==> config.mk <==
export PLATFORM = asap7
export DESIGN_NAME = timer_ctrl
export DESIGN_NICKNAME = d
export VERILOG_FILES = /design/src/rtl/timer_ctrl_pkg.sv /design/src/rtl/timer_ctrl_cnt32.sv /design/src/rtl/timer_ctrl.sv
export SDC_FILE = /design/constraint.sdc
export NUM_CORES = 1
export LEC_CHECK = 0
export ABC_AREA = 1
export BUFFER_PORTS_ARGS = -buffer_cell BUFx4_ASAP7_75t_R
export CAP_MARGIN = 20
export CORE_ASPECT_RATIO = 0.9
export CORE_MARGIN = 1
export CORE_UTILIZATION = 66
export CORNER = TC
export CTS_CLUSTER_DIAMETER = 5
export DETAILED_ROUTE_END_ITERATION = 10
export GPL_TIMING_DRIVEN = 0
export PLACE_DENSITY = 0.89
export SLEW_MARGIN = 10
export SYNTH_ARGS = -nofsm -noshare
export SYNTH_HDL_FRONTEND = slang
export SYNTH_SLANG_ARGS = --single-unit
==> constraint.sdc <==
# times in ps, capacitances in fF
create_clock -name clk -period 880 [get_ports clk]
set_clock_uncertainty 15 [all_clocks]
set_input_delay 176 -clock clk [delete_from_list [all_inputs] [get_ports clk]]
set_output_delay 176 -clock clk [all_outputs]
set_load 2 [all_outputs]
==> src/rtl/timer_ctrl_pkg.sv <==
// Shared definitions for the timer controller: register map, CTRL/STATUS bit
// positions and the controller FSM encoding.
package timer_ctrl_pkg;

  localparam logic [1:0] ADDR_CTRL   = 2'd0;
  localparam logic [1:0] ADDR_RELOAD = 2'd1;
  localparam logic [1:0] ADDR_COUNT  = 2'd2;
  localparam logic [1:0] ADDR_STATUS = 2'd3;

  localparam int CTRL_EN   = 0;
  localparam int CTRL_DIR  = 1;
  localparam int CTRL_MODE = 2;
  localparam int CTRL_IE   = 3;

  localparam int STAT_TC      = 0;
  localparam int STAT_RUNNING = 1;

  typedef enum logic [1:0] {
    ST_IDLE = 2'd0,
    ST_ARM  = 2'd1,
    ST_RUN  = 2'd2,
    ST_DONE = 2'd3
  } state_e;

endpackage

==> src/rtl/timer_ctrl_cnt32.sv <==
// 32-bit loadable up/down counter with a terminal-count flag for the current
// direction (all ones when counting up, zero when counting down).
module timer_cnt32
  import timer_ctrl_pkg::*;
(
  input  logic        clk,
  input  logic        rst_n,
  input  logic        load,
  input  logic [31:0] load_val,
  input  logic        step,
  input  logic        up,
  output logic [31:0] cnt,
  output logic        terminal
);

  logic [31:0] cnt_d, cnt_q;

  always_comb begin
    cnt_d = cnt_q;
    if (load) begin
      cnt_d = load_val;
    end else if (step) begin
      cnt_d = up ? cnt_q + 32'd1 : cnt_q - 32'd1;
    end
  end

  always_ff @(posedge clk or negedge rst_n) begin
    if (!rst_n) begin
      cnt_q <= '0;
    end else begin
      cnt_q <= cnt_d;
    end
  end

  assign cnt      = cnt_q;
  assign terminal = up ? (cnt_q == 32'hFFFF_FFFF) : (cnt_q == 32'd0);

endmodule

==> src/rtl/timer_ctrl.sv <==
// Programmable timer: register file, arm/run/done FSM and tick prescaler
// driving a 32-bit reversible counter, with a level interrupt on terminal count.
module timer_ctrl
  import timer_ctrl_pkg::*;
#(
  parameter int DIV   = 1,
  parameter int PRE_W = 16
) (
  input  logic        clk,
  input  logic        rst_n,
  input  logic        we,
  input  logic [1:0]  addr,
  input  logic [31:0] wdata,
  output logic [31:0] rdata,
  output logic [31:0] cnt_out,
  output logic        tc_pulse,
  output logic        irq
);

  localparam logic [PRE_W-1:0] PRE_LAST = PRE_W'(DIV - 1);

  state_e           state_d, state_q;
  logic             en_d, en_q, dir_d, dir_q, mode_d, mode_q, ie_d, ie_q;
  logic             tc_d, tc_q, tc_pulse_d, tc_pulse_q;
  logic [31:0]      reload_d, reload_q;
  logic [PRE_W-1:0] pre_d, pre_q;

  logic        wr_ctrl, wr_reload, wr_count, wr_status;
  logic        stop_req, tick, term_evt;
  logic        cnt_load, cnt_step, cnt_term;
  logic [31:0] cnt_load_val, cnt_val;

  assign wr_ctrl   = we && (addr == ADDR_CTRL);
  assign wr_reload = we && (addr == ADDR_RELOAD);
  assign wr_count  = we && (addr == ADDR_COUNT);
  assign wr_status = we && (addr == ADDR_STATUS);

  // Clearing EN in RUN suppresses the tick of that cycle; a COUNT write on a
  // tick cycle wins over both the step and terminal detection.
  assign stop_req = wr_ctrl && !wdata[CTRL_EN];
  assign tick     = (state_q == ST_RUN) && !stop_req && (pre_q == PRE_LAST);
  assign term_evt = tick && !wr_count && cnt_term;

  always_comb begin
    state_d      = state_q;
    pre_d        = pre_q;
    cnt_load     = 1'b0;
    cnt_load_val = wdata;
    cnt_step     = 1'b0;
    {ie_d, mode_d, dir_d, en_d} = {ie_q, mode_q, dir_q, en_q};
    if (wr_ctrl) begin
      {ie_d, mode_d, dir_d, en_d} = wdata[3:0];
    end
    reload_d = wr_reload ? wdata : reload_q;

    case (state_q)
      ST_IDLE, ST_DONE: begin
        if (wr_ctrl) begin
          state_d = wdata[CTRL_EN] ? ST_ARM : ST_IDLE;
        end
      end
      ST_ARM: begin
        state_d      = stop_req ? ST_IDLE : ST_RUN;
        pre_d        = '0;
        cnt_load     = 1'b1;
        cnt_load_val = reload_q;
      end
      ST_RUN: begin
        if (stop_req) begin
          state_d = ST_IDLE;
        end else begin
          pre_d = (pre_q == PRE_LAST) ? '0 : pre_q + PRE_W'(1);
          if (term_evt) begin
            if (mode_q) begin
              cnt_load     = 1'b1;
              cnt_load_val = reload_q;
            end else begin
              en_d    = 1'b0;
              state_d = ST_DONE;
            end
          end else if (tick && !wr_count) begin
            cnt_step = 1'b1;
          end
        end
      end
      default: state_d = ST_IDLE;
    endcase

    if (wr_count) begin
      cnt_load     = 1'b1;
      cnt_load_val = wdata;
    end

    tc_d = tc_q;
    if (wr_status && wdata[STAT_TC]) begin
      tc_d = 1'b0;
    end
    if (term_evt) begin
      tc_d = 1'b1;
    end
    tc_pulse_d = term_evt;
  end

  always_ff @(posedge clk or negedge rst_n) begin
    if (!rst_n) begin
      state_q    <= ST_IDLE;
      en_q       <= 1'b0;
      dir_q      <= 1'b0;
      mode_q     <= 1'b0;
      ie_q       <= 1'b0;
      tc_q       <= 1'b0;
      tc_pulse_q <= 1'b0;
      reload_q   <= '0;
      pre_q      <= '0;
    end else begin
      state_q    <= state_d;
      en_q       <= en_d;
      dir_q      <= dir_d;
      mode_q     <= mode_d;
      ie_q       <= ie_d;
      tc_q       <= tc_d;
      tc_pulse_q <= tc_pulse_d;
      reload_q   <= reload_d;
      pre_q      <= pre_d;
    end
  end

  timer_cnt32 u_cnt (
    .clk      (clk),
    .rst_n    (rst_n),
    .load     (cnt_load),
    .load_val (cnt_load_val),
    .step     (cnt_step),
    .up       (dir_q),
    .cnt      (cnt_val),
    .terminal (cnt_term)
  );

  always_comb begin
    rdata = '0;
    case (addr)
      ADDR_CTRL:   rdata = {28'd0, ie_q, mode_q, dir_q, en_q};
      ADDR_RELOAD: rdata = reload_q;
      ADDR_COUNT:  rdata = cnt_val;
      ADDR_STATUS: rdata = {30'd0, state_q == ST_RUN, tc_q};
      default:     rdata = '0;
    endcase
  end

  assign cnt_out  = cnt_val;
  assign tc_pulse = tc_pulse_q;
  assign irq      = tc_q && ie_q;

endmodule
* After elaboration in Yosys (flattened, before gate mapping)
Cells that the tools add are included.
Word-level totals: RAM bits 0, flip-flop bits (word level) 88, logic and storage cells 84, input port bits 37, output and inout bits 66, memories kept 0, bits in read-only memories 0, latch bits 0
Operators by class: add/subtract/negate cells 3, order comparisons 0, bitwise gates (word level) 0, reduce and logical (&&, ||, !) cells 24, muxes and demuxes 36, eq/ne operators 11, div/mod/pow operators 0, $mul 0, shift operators 0
Operators by type and width (count):
- $mux 32 | 7
- $pmux 32 s4 | 1
- $pmux 32 s2 | 1
- $add 32x1->32 const B | 1
- $eq 32x32->1 const B | 1
- $logic_not 32->1 | 1
- $mux 16 | 2
- $pmux 16 s2 | 1
- $sub 32x1->32 const B | 1
- $mux 1 | 17
- $add 16x1->16 const B | 1
- $logic_not 16->1 | 1
- $logic_and 1x1->1 | 11
- $mux 2 | 5
- $eq 2x2->1 const B | 4
- $ne 3x3->1 const B | 2
- $pmux 2 s3 | 1
- $reduce_bool 2->1 | 3
- $eq 2x1->1 const B | 2
- $logic_not 2->1 | 2
- $ne 2x2->1 const B | 2
- $logic_not 1->1 | 3
- $reduce_and 3->1 | 1
- $pmux 1 s2 | 1
- other kinds (2) | 2

* Depth between registers and ports, before layout
Gate-level depths: netlist of the first run.
depth after elaboration 13, gate-level depth with buffers 14, gate-level depth less buffers 12

* By module
A second synthesis of the first run with hierarchy kept.
Unflattened totals: cells, all modules 1098, area, all modules 132.109 µm²
By module, submodules not included:
- timer_ctrl | seq. area each 21.228 µm², times used 1, area an instance 68.993 µm², cells an instance 583
- timer_cnt32 | seq. area each 12.131 µm², times used 1, area an instance 63.117 µm², cells an instance 515

* Worst setup path after synthesis of the first run
No wires, ideal clock.
path kind input port to flip-flop, from in addr[0], to reg u_cnt.cnt_q[2], in the netlist u_cnt.cnt[2], buffers on the path 2, path slack 373.8 ps, setup time 24.3 ps, arrival 466.8 ps, data required time 840.7 ps, stages on the path 13, cells stage by stage INVx2 -> AND3x1 -> BUFx2 -> AOI21x1 -> NAND2x1 -> NOR2x1 -> OAI21x1 -> OAI21x1 -> INVx2 -> BUFx2 -> AO21x1 -> AOI21x1 -> OAI21x1
On the way: cells in the longest elaborated chain, start to end 13, elaborated cells on any way between the ends 25, classes of those cells 1 x eq/ne; 13 x mux; 11 x reduce/logical
RTL lines:
- start: declaration | line timer_ctrl.sv:12 | input logic [1:0] addr,
- $logic_not 2->1 | line timer_ctrl.sv:33 | assign wr_ctrl = we && (addr == ADDR_CTRL);
- $logic_and 1x1->1 | line timer_ctrl.sv:33
- $logic_and 1x1->1 | line timer_ctrl.sv:40 | assign stop_req = wr_ctrl && !wdata[CTRL_EN];
- $logic_not 1->1 | line timer_ctrl.sv:41 | assign tick = (state_q == ST_RUN) && !stop_req && (pre_q == PRE_LAST);
- $logic_and 1x1->1 (2 in a row) | line timer_ctrl.sv:41
- $logic_and 1x1->1 | line timer_ctrl.sv:42, timer_ctrl.sv:81
- $logic_and 1x1->1 | line timer_ctrl.sv:42 | assign term_evt = tick && !wr_count && cnt_term;
- $mux 32 or $mux 1 (tied branches) | line timer_ctrl.sv:73 | if (term_evt) begin
- $mux 32 or $mux 1 (tied branches) | line timer_ctrl.sv:69 | if (stop_req) begin
- $pmux 32 s2 or $pmux 1 s2 (tied branches) | line timer_ctrl.sv:56 | case (state_q)
- $mux 32 or $mux 1 (tied branches) | line timer_ctrl.sv:89 | if (wr_count) begin
- $mux 32 or $reduce_bool 2->1 (tied branches)
- end signal: assignment | line timer_ctrl_cnt32.sv:31 | cnt_q <= cnt_d;
- end: declaration | line timer_ctrl_cnt32.sv:16 | logic [31:0] cnt_d, cnt_q;
Parallel ways exist; a longest one is shown, timed or not. A chain may end at the register's enable or synchronous reset.

* Worst setup path after layout of the first run
from reg state_q[1], to out rdata[1]
On the way: cells in the longest elaborated chain, start to end 2
RTL lines:
- start: declaration | line timer_ctrl.sv:22 | state_e state_d, state_q;
- start signal: assignment | line timer_ctrl.sv:116 | state_q <= state_d;
- $eq 2x2->1 | line timer_ctrl.sv:145 | ADDR_STATUS: rdata = {30'd0, state_q == ST_RUN, tc_q};
- $pmux 32 s4 | line timer_ctrl.sv:141 | case (addr)
- end: declaration | line timer_ctrl.sv:14 | output logic [31:0] rdata,
No other way between the ends.

==> flow_summary.json, run 1 <==
{
  "status": "completed",
  "synth_compound_area_frac": 0.304,
  "synth_comb_area_leader": "compound AO/OA/AOI/OAI gates",
  "portBuffers": 102,
  "final_cell_area_um2": 155,
  "yosysUniqueCellTypes": 32,
  "viasPerCell": 7.55,
  "start_util": 0.668,
  "post_drt_wl_per_cell_um": 2.32,
  "report.final.slew_viol_count": 0,
  "synth.largest_area_cell": "DFFASRHQNx1",
  "fin_tns_setup_ps": 0,
  "power_frac_clock": 0.069,
  "die_h_um": 15.6,
  "power_frac_comb": 0.749,
  "drtIter0Drc": 270,
  "synth_top_area_frac": 0.246,
  "seqPwrFrac": 0.182,
  "final.setup.worst_slack_ps": 254,
  "path_class": "flip-flop to primary output",
  "synth_area_um2": 136,
  "grt_max_degree": 89,
  "period_share": 0.711,
  "yosys_register_bits": 88,
  "netlist_instances": 1196,
  "worstRegToRegCells": 12,
  "cts_root_buffer": "BUFx4",
  "ant_nets": 0,
  "worstMarginPinSlew_ps": 120,
  "startpoint_type": "flip-flop",
  "htree_num_levels": 3,
  "timing.final.crit_period_ps": 626,
  "ir_drop_uv": 2560,
  "place_area_um2": 153,
  "switching_share": 0.521,
  "relSlewSlack": 0.626,
  "leakage_nw": 110,
  "num_rows": 50,
  "p_int_mw": 0.493,
  "core_um2": 203,
  "cts_tree": "done",
  "synth_xor_area_frac": 0.0555,
  "timing.rr.start": "state_q[1]",
  "clock.fmax_mhz": 1600,
  "drv_cap": 0,
  "synthSimpleGateAreaFrac": 0.302,
  "grt_pass1_wl_um": 5340,
  "path_max_fanout": 10,
  "avgSynthCellArea_um2": 0.114,
  "whs_endpoint": "tc_q",
  "final_nets": 1435,
  "min-delay-start": "tc_q",
  "clkLatencyLatePin_ps": 67,
  "cts.path.max_buffers": 2,
  "cts_setup_buffers": 0,
  "yosysMostFrequentCell": "NOR2x1",
  "pin_count": 103,
  "die_w_um": 17.1,
  "grt_util_all_layers": 0.157,
  "switching_power_mw": 0.536,
  "cts_buffers": 9,
  "dieArea_um2": 267,
  "vias": 11300,
  "gp_congestion": 0.620,
  "dp_slack_ps": 269,
  "drive_gt1_frac": 0.260,
  "clock_sinks": 88,
  "cts_hold_buf": 0,
  "power-per-cell-area_mw_per_mm2": 6640,
  "drtPass1Iterations": 4,
  "post-route-drc-count": 0,
  "diodes": 0,
  "setup_viol": 0,
  "hpwlAfterDp_um": 2790,
  "ys.flop_type": "DFFASRHQNx1",
  "final_hold_viol_count": 0,
  "synthArstFlopShare": 1.00,
  "cts_resized": 0,
  "cp-end-kind": "primary output",
  "gr-total-overflow": 0,
  "synth_common_cells": "NOR2x1 (172), NAND2x1 (155), INVx1 (148), AO21x1 (104)",
  "drt_wl_total_um": 3490,
  "arrival_ps": 435,
  "rr_endpoint": "u_cnt.cnt[11]",
  "clk_pin_slew_worst_paths_ps": 26,
  "syn_to_final_growth_pct": 14.1,
  "synthAdderAreaFrac": 0.00150,
  "rrSetupSlack_ps": 387,
  "rsz0062_at_grt": "false",
  "ys_top_cells_by_area": "DFFASRHQNx1 (25%), NOR2x1 (11%), NAND2x1 (10%)",
  "fin_hold_ws_ps": 47.8,
  "cp_data_required_time_ps": 689,
  "yosysWarnings": 1,
  "ys_seq_area_frac": 0.246,
  "grt_pass1_vias": 10400,
  "hold_class": "flip-flop to flip-flop",
  "min_path_cells": 1
}
[stage by stage]
| step | instances | power [mW] | util |
|---|---|---|---|
| 6_report | 1502 | 1.03 | 0.762 |
| 4_1_cts | 1501 | 1.02 | 0.760 |
| 5_1_grt | 1502 | 1.07 | 0.762 |
| 3_3_place_gp | 1485 | 0.942 | 0.752 |
| 2_1_floorplan | 1283 | 0.799 | - |
| 3_5_place_dp | 1485 | 0.950 | 0.752 |
[cell type report]
cell class	instances	area, um^2
Buffer	76	5.57
Clock buffer	14	1.49
Clock inverter	2	0.160
Fill cell	1103	48.3
Inverter	152	6.71
Multi-Input combinational cell	879	90.2
Sequential cell	88	33.4
Tap cell	100	2.92
Tie cell	88	3.85
Timing Repair Buffer	103	10.8
[worst max-delay path: stages (launching register included)]
cell and delay (ps):
DFFASRHQNx1 67, INVx1 22, NAND2x1 54, INVx1 28, BUFx2 48, BUFx2 52
AO21x1 31, AO221x1 33, BUFx4 29
[flip-flops by register name (all words and copies together) (netlist names)]
| signal | flops |
|---|---|
| pre_q | 16 |
| u_cnt.cnt | 32 |
| mode_q | 1 |
| en_q | 1 |
| reload_q | 32 |
| dir_q | 1 |
| ie_q | 1 |
| tc_q | 1 |
| state_q | 2 |
| tc_pulse | 1 |
[layout by cell type (no fill, tap or decap), types with 75 or more instances in the layout]
master,n
NOR2x1,172
TIEHIx1,88
NAND2x1,155
BUFx2,77
BUFx4,111
INVx1,148
AOI21x1,75
DFFASRHQNx1,88
OAI21x1,88
AO21x1,104
[worst max-delay path by stage]
stage | slack [ps] | endpoint | startpoint
2_1_floorplan | 374 | u_cnt.cnt[2] | addr[0]
3_3_place_gp | 276 | u_cnt.cnt[11] | addr[0]
3_5_place_dp | 269 | u_cnt.cnt[9] | addr[0]
4_1_cts | 254 | rdata[1] | state_q[1]
5_1_grt | 235 | rdata[1] | state_q[1]
6_report | 254 | rdata[1] | state_q[1]
[logic make-up after synthesis]
kind of cell	after synthesis
AOI/OAI and AO/OA	374
xor gates and xnor gates	47
adders and majority gates	1
buffers and inverters	228
DFF	88
other	1
and+or+nand+nor	457
[routing by layer]
layer | part of all wire | vias to the layer above | wire, um | global-route usage
M1 | - | 4186 | - | -
M2 | 0.30 | 6008 | 1040 | 0.351
M4 | 0.16 | 155 | 574 | 0.0480
M6 | 0.00057 | 0 | 2 | 0
M5 | 0.039 | 2 | 137 | 0.0441
M7 | 0 | - | 0 | 0
M3 | 0.50 | 994 | 1740 | 0.323
[power by group through the flow]
| stage | clock, mW | sequential (mW) | combinational, mW |
|---|---|---|---|
| floorplan | 0 | 0.184 | 0.615 |
| global placement | 0 | 0.189 | 0.753 |
| detailed placement | 0 | 0.190 | 0.761 |
| CTS | 0.0708 | 0.187 | 0.763 |
| global route | 0.0745 | 0.189 | 0.801 |
| finish | 0.0708 | 0.187 | 0.771 |
Note: power is estimated with default switching activity, not from simulation.
==> run 2, diff against run 1 <==
--- a/config.mk
+++ b/config.mk
@@ -10,12 +10,12 @@
 export CAP_MARGIN = 20
 export CORE_ASPECT_RATIO = 0.9
 export CORE_MARGIN = 1
-export CORE_UTILIZATION = 66
+export CORE_UTILIZATION = 61
 export CORNER = TC
 export CTS_CLUSTER_DIAMETER = 5
 export DETAILED_ROUTE_END_ITERATION = 10
 export GPL_TIMING_DRIVEN = 0
-export PLACE_DENSITY = 0.89
+export PLACE_DENSITY = 0.83
 export SLEW_MARGIN = 10
 export SYNTH_ARGS = -nofsm -noshare
 export SYNTH_HDL_FRONTEND = slang
==> constraint.sdc (replaced) <==
# times in ps, capacitances in fF
create_clock -name clk -period 650 [get_ports clk]
set_clock_uncertainty 15 [all_clocks]
set_input_delay 130 -clock clk [delete_from_list [all_inputs] [get_ports clk]]
set_output_delay 130 -clock clk [all_outputs]
set_load 2 [all_outputs]
==> run 2 against run 1 <==
  * Cell count increased by 0.20%
  * Clock power increased by 38%
  * Core utilization decreased by 5.8 points
  * Die area increased by 7.2%
  * Global-route usage decreased by 1.1 points
  * Sequential cell count unchanged
  * Register-to-register slack got worse by 240 ps
  * Highest routed layer unchanged
  * Critical path depth unchanged
  * Total power increased by 35%
==> flow_summary.json, run 2 (synthesis gave the netlist of run 1 again) <==
{
  "status": "completed",
  "dieArea_um2": 286,
  "viasPerCell": 7.46,
  "timing.rr.start": "state_q[1]",
  "rsz0062_at_grt": "false",
  "p_total_mw": 1.39,
  "worstRegToRegCells": 12,
  "leakage_nw": 110,
  "arrival_ps": 439,
  "drive_gt1_frac": 0.259,
  "cp_data_required_time_ps": 505,
  "rr_endpoint": "u_cnt.cnt[11]",
  "clk_pin_slew_worst_paths_ps": 31,
  "diodes": 0,
  "final_common_cell": "NOR2x1",
  "die_h_um": 16.2,
  "cts_hold_buf": 0,
  "power-per-cell-area_mw_per_mm2": 8990,
  "rrSetupSlack_ps": 147,
  "start_util": 0.618,
  "hold_class": "flip-flop to flip-flop",
  "multi_input_area_um2": 90.2,
  "worstMarginPinSlew_ps": 273,
  "setup_viol": 0,
  "drt_wl_total_um": 3490,
  "drv_cap": 0,
  "whs_endpoint": "tc_q",
  "syn_to_final_growth_pct": 13.9,
  "cts_buffers": 9,
  "cts_setup_buffers": 0,
  "cts_resized": 0,
  "timing.final.crit_period_ps": 584,
  "gp_congestion": 0.638,
  "cts_root_buffer": "BUFx4",
  "cts_tree": "done",
  "final_hold_viol_count": 0,
  "layout_common_cells": "NOR2x1 (172), NAND2x1 (155), INVx1 (148), BUFx4 (111), AO21x1 (104)",
  "grt_pass1_vias": 10000,
  "gr-total-overflow": 0,
  "htree_num_levels": 3,
  "min-delay-start": "tc_q",
  "cts.path.max_buffers": 2,
  "period_share": 0.899,
  "nFillCells": 1256,
  "clock_sinks": 88,
  "fin_hold_ws_ps": 47.6,
  "final_nets": 1434,
  "cp-end-kind": "primary output",
  "cp-startpoint": "state_q[1]",
  "portBuffers": 102,
  "regArea_um2": 33.4,
  "path_class": "flip-flop to primary output",
  "path_cells": "INVx1 -> NAND2x1 -> INVx1 -> BUFx2 -> BUFx2 -> AO21x1 -> AO221x1 -> BUFx4",
  "report.final.slew_viol_count": 0,
  "ir_drop_uv": 3830,
  "cp_slowest_cell": "DFFASRHQNx1",
  "clock.fmax_mhz": 1710,
  "pin_count": 103,
  "core_um2": 220,
  "ant_nets": 0,
  "die_w_um": 17.7,
  "drtPass1Iterations": 4,
  "hpwlAfterDp_um": 2780,
  "post_drt_wl_per_cell_um": 2.32,
  "clkLatencyLatePin_ps": 68,
  "min_path_cells": 1,
  "grt_util_all_layers": 0.146,
  "fin_util": 0.704,
  "grt_pass1_wl_um": 5330,
  "drtIter0Drc": 257,
  "slowest_delay_ps": 69,
  "num_rows": 52,
  "grt_max_degree": 89,
  "startpoint_type": "flip-flop",
  "relSlewSlack": 0.146,
  "post-route-drc-count": 0,
  "vias": 11200,
  "path_max_fanout": 10,
  "fin_tns_setup_ps": 0
}
## run 2: metrics by stage
stage	instances	setup slack, ps	instance area [um^2]
4_1_cts	1505	69.3	155
5_1_grt	1505	49.3	155
2_1_floorplan	1283	190	140
3_3_place_gp	1489	83.6	153
3_5_place_dp	1489	78.2	153
6_report	1505	65.6	155
## run 2: worst max-delay path by stage
stage | slack [ps] | cells after the start | end
CTS | 69 | 8 | rdata[1]
global route | 49 | 8 | rdata[1]
floorplan | 190 | 13 | u_cnt.cnt[2]
finish | 66 | 8 | rdata[1]
global placement | 84 | 14 | u_cnt.cnt[11]
detailed placement | 78 | 14 | u_cnt.cnt[10]
## run 2: layout make-up
type / instances / area share
clock inverter: 4 / 0.00217
sequential: 88 / 0.216
tap: 104 / 0.0196
multi-input combinational: 879 / 0.583
clock buffer: 12 / 0.00867
tie: 88 / 0.0249
buffer: 76 / 0.0360
inverter: 152 / 0.0433
timing repair buffer: 102 / 0.0673
## run 2: critical path: cells and delay by family (launching register included)
family | cells | cell delay (ps)
buf+inv | 5 | 180
compound gates | 2 | 64
simple gates | 1 | 55
flops | 1 | 69
## run 2: power by group
group	switching (mW)	internal, mW	leakage, nW
clock network	0.0579	0.0397	2.00
registers	0.0536	0.201	14.9
logic	0.615	0.425	92.9
total	0.726	0.665	110
## run 2: per-layer routing
metal	share of wire	GRT usage	wire, um	vias to the layer above
M7	0	0	0	-
M6	0.00057	0	2	0
M5	0.030	0.0331	106	2
M4	0.15	0.0286	508	119
M3	0.49	0.299	1720	924
M2	0.33	0.349	1150	5995
M1	-	-	-	4184
==> run 3, diff against run 2 <==
--- a/config.mk
+++ b/config.mk
@@ -8,14 +8,16 @@
 export ABC_AREA = 1
 export BUFFER_PORTS_ARGS = -buffer_cell BUFx4_ASAP7_75t_R
 export CAP_MARGIN = 20
+export CELL_PAD_IN_SITES_DETAIL_PLACEMENT = 2
+export CELL_PAD_IN_SITES_GLOBAL_PLACEMENT = 2
 export CORE_ASPECT_RATIO = 0.9
 export CORE_MARGIN = 1
-export CORE_UTILIZATION = 61
+export CORE_UTILIZATION = 39
 export CORNER = TC
 export CTS_CLUSTER_DIAMETER = 5
 export DETAILED_ROUTE_END_ITERATION = 10
 export GPL_TIMING_DRIVEN = 0
-export PLACE_DENSITY = 0.83
+export PLACE_DENSITY_LB_ADDON = 0.1
 export SLEW_MARGIN = 10
 export SYNTH_ARGS = -nofsm -noshare
 export SYNTH_HDL_FRONTEND = slang
==> run 3 against run 2 <==
  * Worst setup slack worse by 11 ps
  * Worst hold slack lost 6.7 ps
  * Clock power up 16%
  * Routed wire length grew 24%
  * Sequential cell count is the same
  * Die area up 49%
  * Maximum frequency decreased by 1.9%
  * Via count rose by 2.1%
  * Critical path depth down 1
  * Final area grew 1.2%
==> flow_summary.json, run 3 (synthesis gave the netlist of run 1 again) <==
{
  "cp-startpoint": "state_q[0]",
  "cts_resized": 0,
  "switching_share": 0.525,
  "drt_wl_total_um": 4330,
  "pin_count": 103,
  "hold_class": "primary input to asynchronous set/reset pin",
  "cts_hold_buf": 0,
  "cts.path.max_buffers": 2,
  "path_cells": "NAND2x1 -> INVx1 -> BUFx2 -> BUFx2 -> AO21x1 -> AO221x1 -> BUFx4",
  "core_um2": 344,
  "startpoint_type": "flip-flop",
  "grt_pass1_vias": 10900,
  "htree_num_levels": 3,
  "drv_cap": 0,
  "status": "completed",
  "timing.final.crit_period_ps": 596,
  "slowest_delay_ps": 81,
  "dp_slack_ps": 59.8,
  "cts_setup_buffers": 0,
  "regArea_um2": 33.4,
  "clock_sinks": 88,
  "leakage_nw": 112,
  "cts_buffers": 9,
  "fin_tns_setup_ps": 0,
  "final_hold_viol_count": 0,
  "crit_top_cell": "BUFx2",
  "final_common_cell": "NOR2x1",
  "cts_tree": "done",
  "drtIter0Drc": 137,
  "arrival_ps": 451,
  "layout_common_cells": "NOR2x1 (172), NAND2x1 (155), INVx1 (148), BUFx4 (111), AO21x1 (104)",
  "p_total_mw": 1.43,
  "gr-total-overflow": 0,
  "switching_power_mw": 0.752,
  "p_int_mw": 0.681,
  "post-route-drc-count": 0,
  "path_max_fanout": 10,
  "cp-end-kind": "primary output",
  "power_frac_clock": 0.079,
  "multi_input_area_um2": 90.2,
  "clk_pin_slew_worst_paths_ps": 27,
  "grt_util_all_layers": 0.123,
  "power_frac_comb": 0.742,
  "diodes": 0,
  "grt_pass1_wl_um": 6410,
  "vias": 11500,
  "drtPass1Iterations": 4,
  "seqPwrFrac": 0.179,
  "grt_max_degree": 89,
  "dieArea_um2": 427,
  "gp_congestion": 0.580,
  "cts_root_buffer": "BUFx4",
  "final_nets": 1436,
  "die_w_um": 21.7,
  "post_drt_wl_per_cell_um": 2.83,
  "portBuffers": 102,
  "worstMarginPinSlew_ps": 111,
  "path_class": "flip-flop to primary output",
  "viasPerCell": 7.48,
  "clkLatencyLatePin_ps": 70,
  "die_h_um": 19.7,
  "syn_to_final_growth_pct": 15.3,
  "rsz0062_at_grt": "false",
  "clock.fmax_mhz": 1680,
  "hpwlAfterDp_um": 3470,
  "drive_gt1_frac": 0.260,
  "ir_drop_uv": 2160,
  "start_util": 0.395,
  "final.setup.worst_slack_ps": 54.2,
  "cp_slowest_cell": "DFFASRHQNx1",
  "num_rows": 65,
  "setup_viol": 0,
  "power-per-cell-area_mw_per_mm2": 9150,
  "ant_nets": 0,
  "timing.rr.start": "state_q[1]",
  "nFillCells": 2447,
  "cp_data_required_time_ps": 505,
  "relSlewSlack": 0.655,
  "period_share": 0.917,
  "report.final.slew_viol_count": 0
}
==> run 3: cell count changes in the layout (fill, tap and decap cells not counted), sizes merged <==
cell and delta:
BUF +4, INV -3
==> run 3: layer usage <==
layer,wire [um],vias up,GRT usage
M4,274,102,0.0223
M1,-,4187,-
M7,0,-,0
M6,0,0,0
M5,109,0,0.0246
M2,1840,6621,0.298
M3,2110,551,0.250
==> run 3: path summary, 6_finish.rpt <==
path	end	slack, ps	cells after the start
setup / recovery	rdata[1]	54	7
hold / removal	u_cnt.cnt[26]	41	1
setup reg to reg	u_cnt.cnt[11]	136	12
hold reg to reg	tc_q	48	1
max in group asynchronous	pre_q[2]	470	3
min in group clk	tc_q	48	1
==> run 3: power by group through the flow <==
stage	sequential (mW)	combinational [mW]	clock, mW
after detailed placement	0.261	1.06	0
after floorplan	0.249	0.833	0
after global routing	0.260	1.11	0.120
after global placement	0.260	1.05	0
after CTS	0.257	1.06	0.115
final	0.257	1.06	0.113
==> run 3: critical path, delay by kind of cell (launching register included) <==
kind,cells,cell delay [ps]
buffers and inverters,4,162
DFF,1,81
and+or+nand+nor,1,67
AOI/OAI and AO/OA,2,66
==> run 3: cell type report <==
class | instances | area share
plain buffers | 76 | 0.0356
clock buffers | 14 | 0.0118
clock inverters | 1 | 0.000465
inverters | 152 | 0.0428
multi-input cells | 879 | 0.576
flip-flops and latches | 88 | 0.213
well taps | 130 | 0.0242
tie cells | 88 | 0.0246
repair buffers | 104 | 0.0720
==> run 3: through the flow <==
stage,hold WS [ps],cell area (um^2),util,instances
after global routing,34.0,157,0.455,1532
final,40.9,157,0.455,1532
after global placement,48.8,154,0.447,1515
after floorplan,45.2,140,-,1283
after CTS,48.4,156,0.453,1530
after detailed placement,49.0,154,0.447,1515
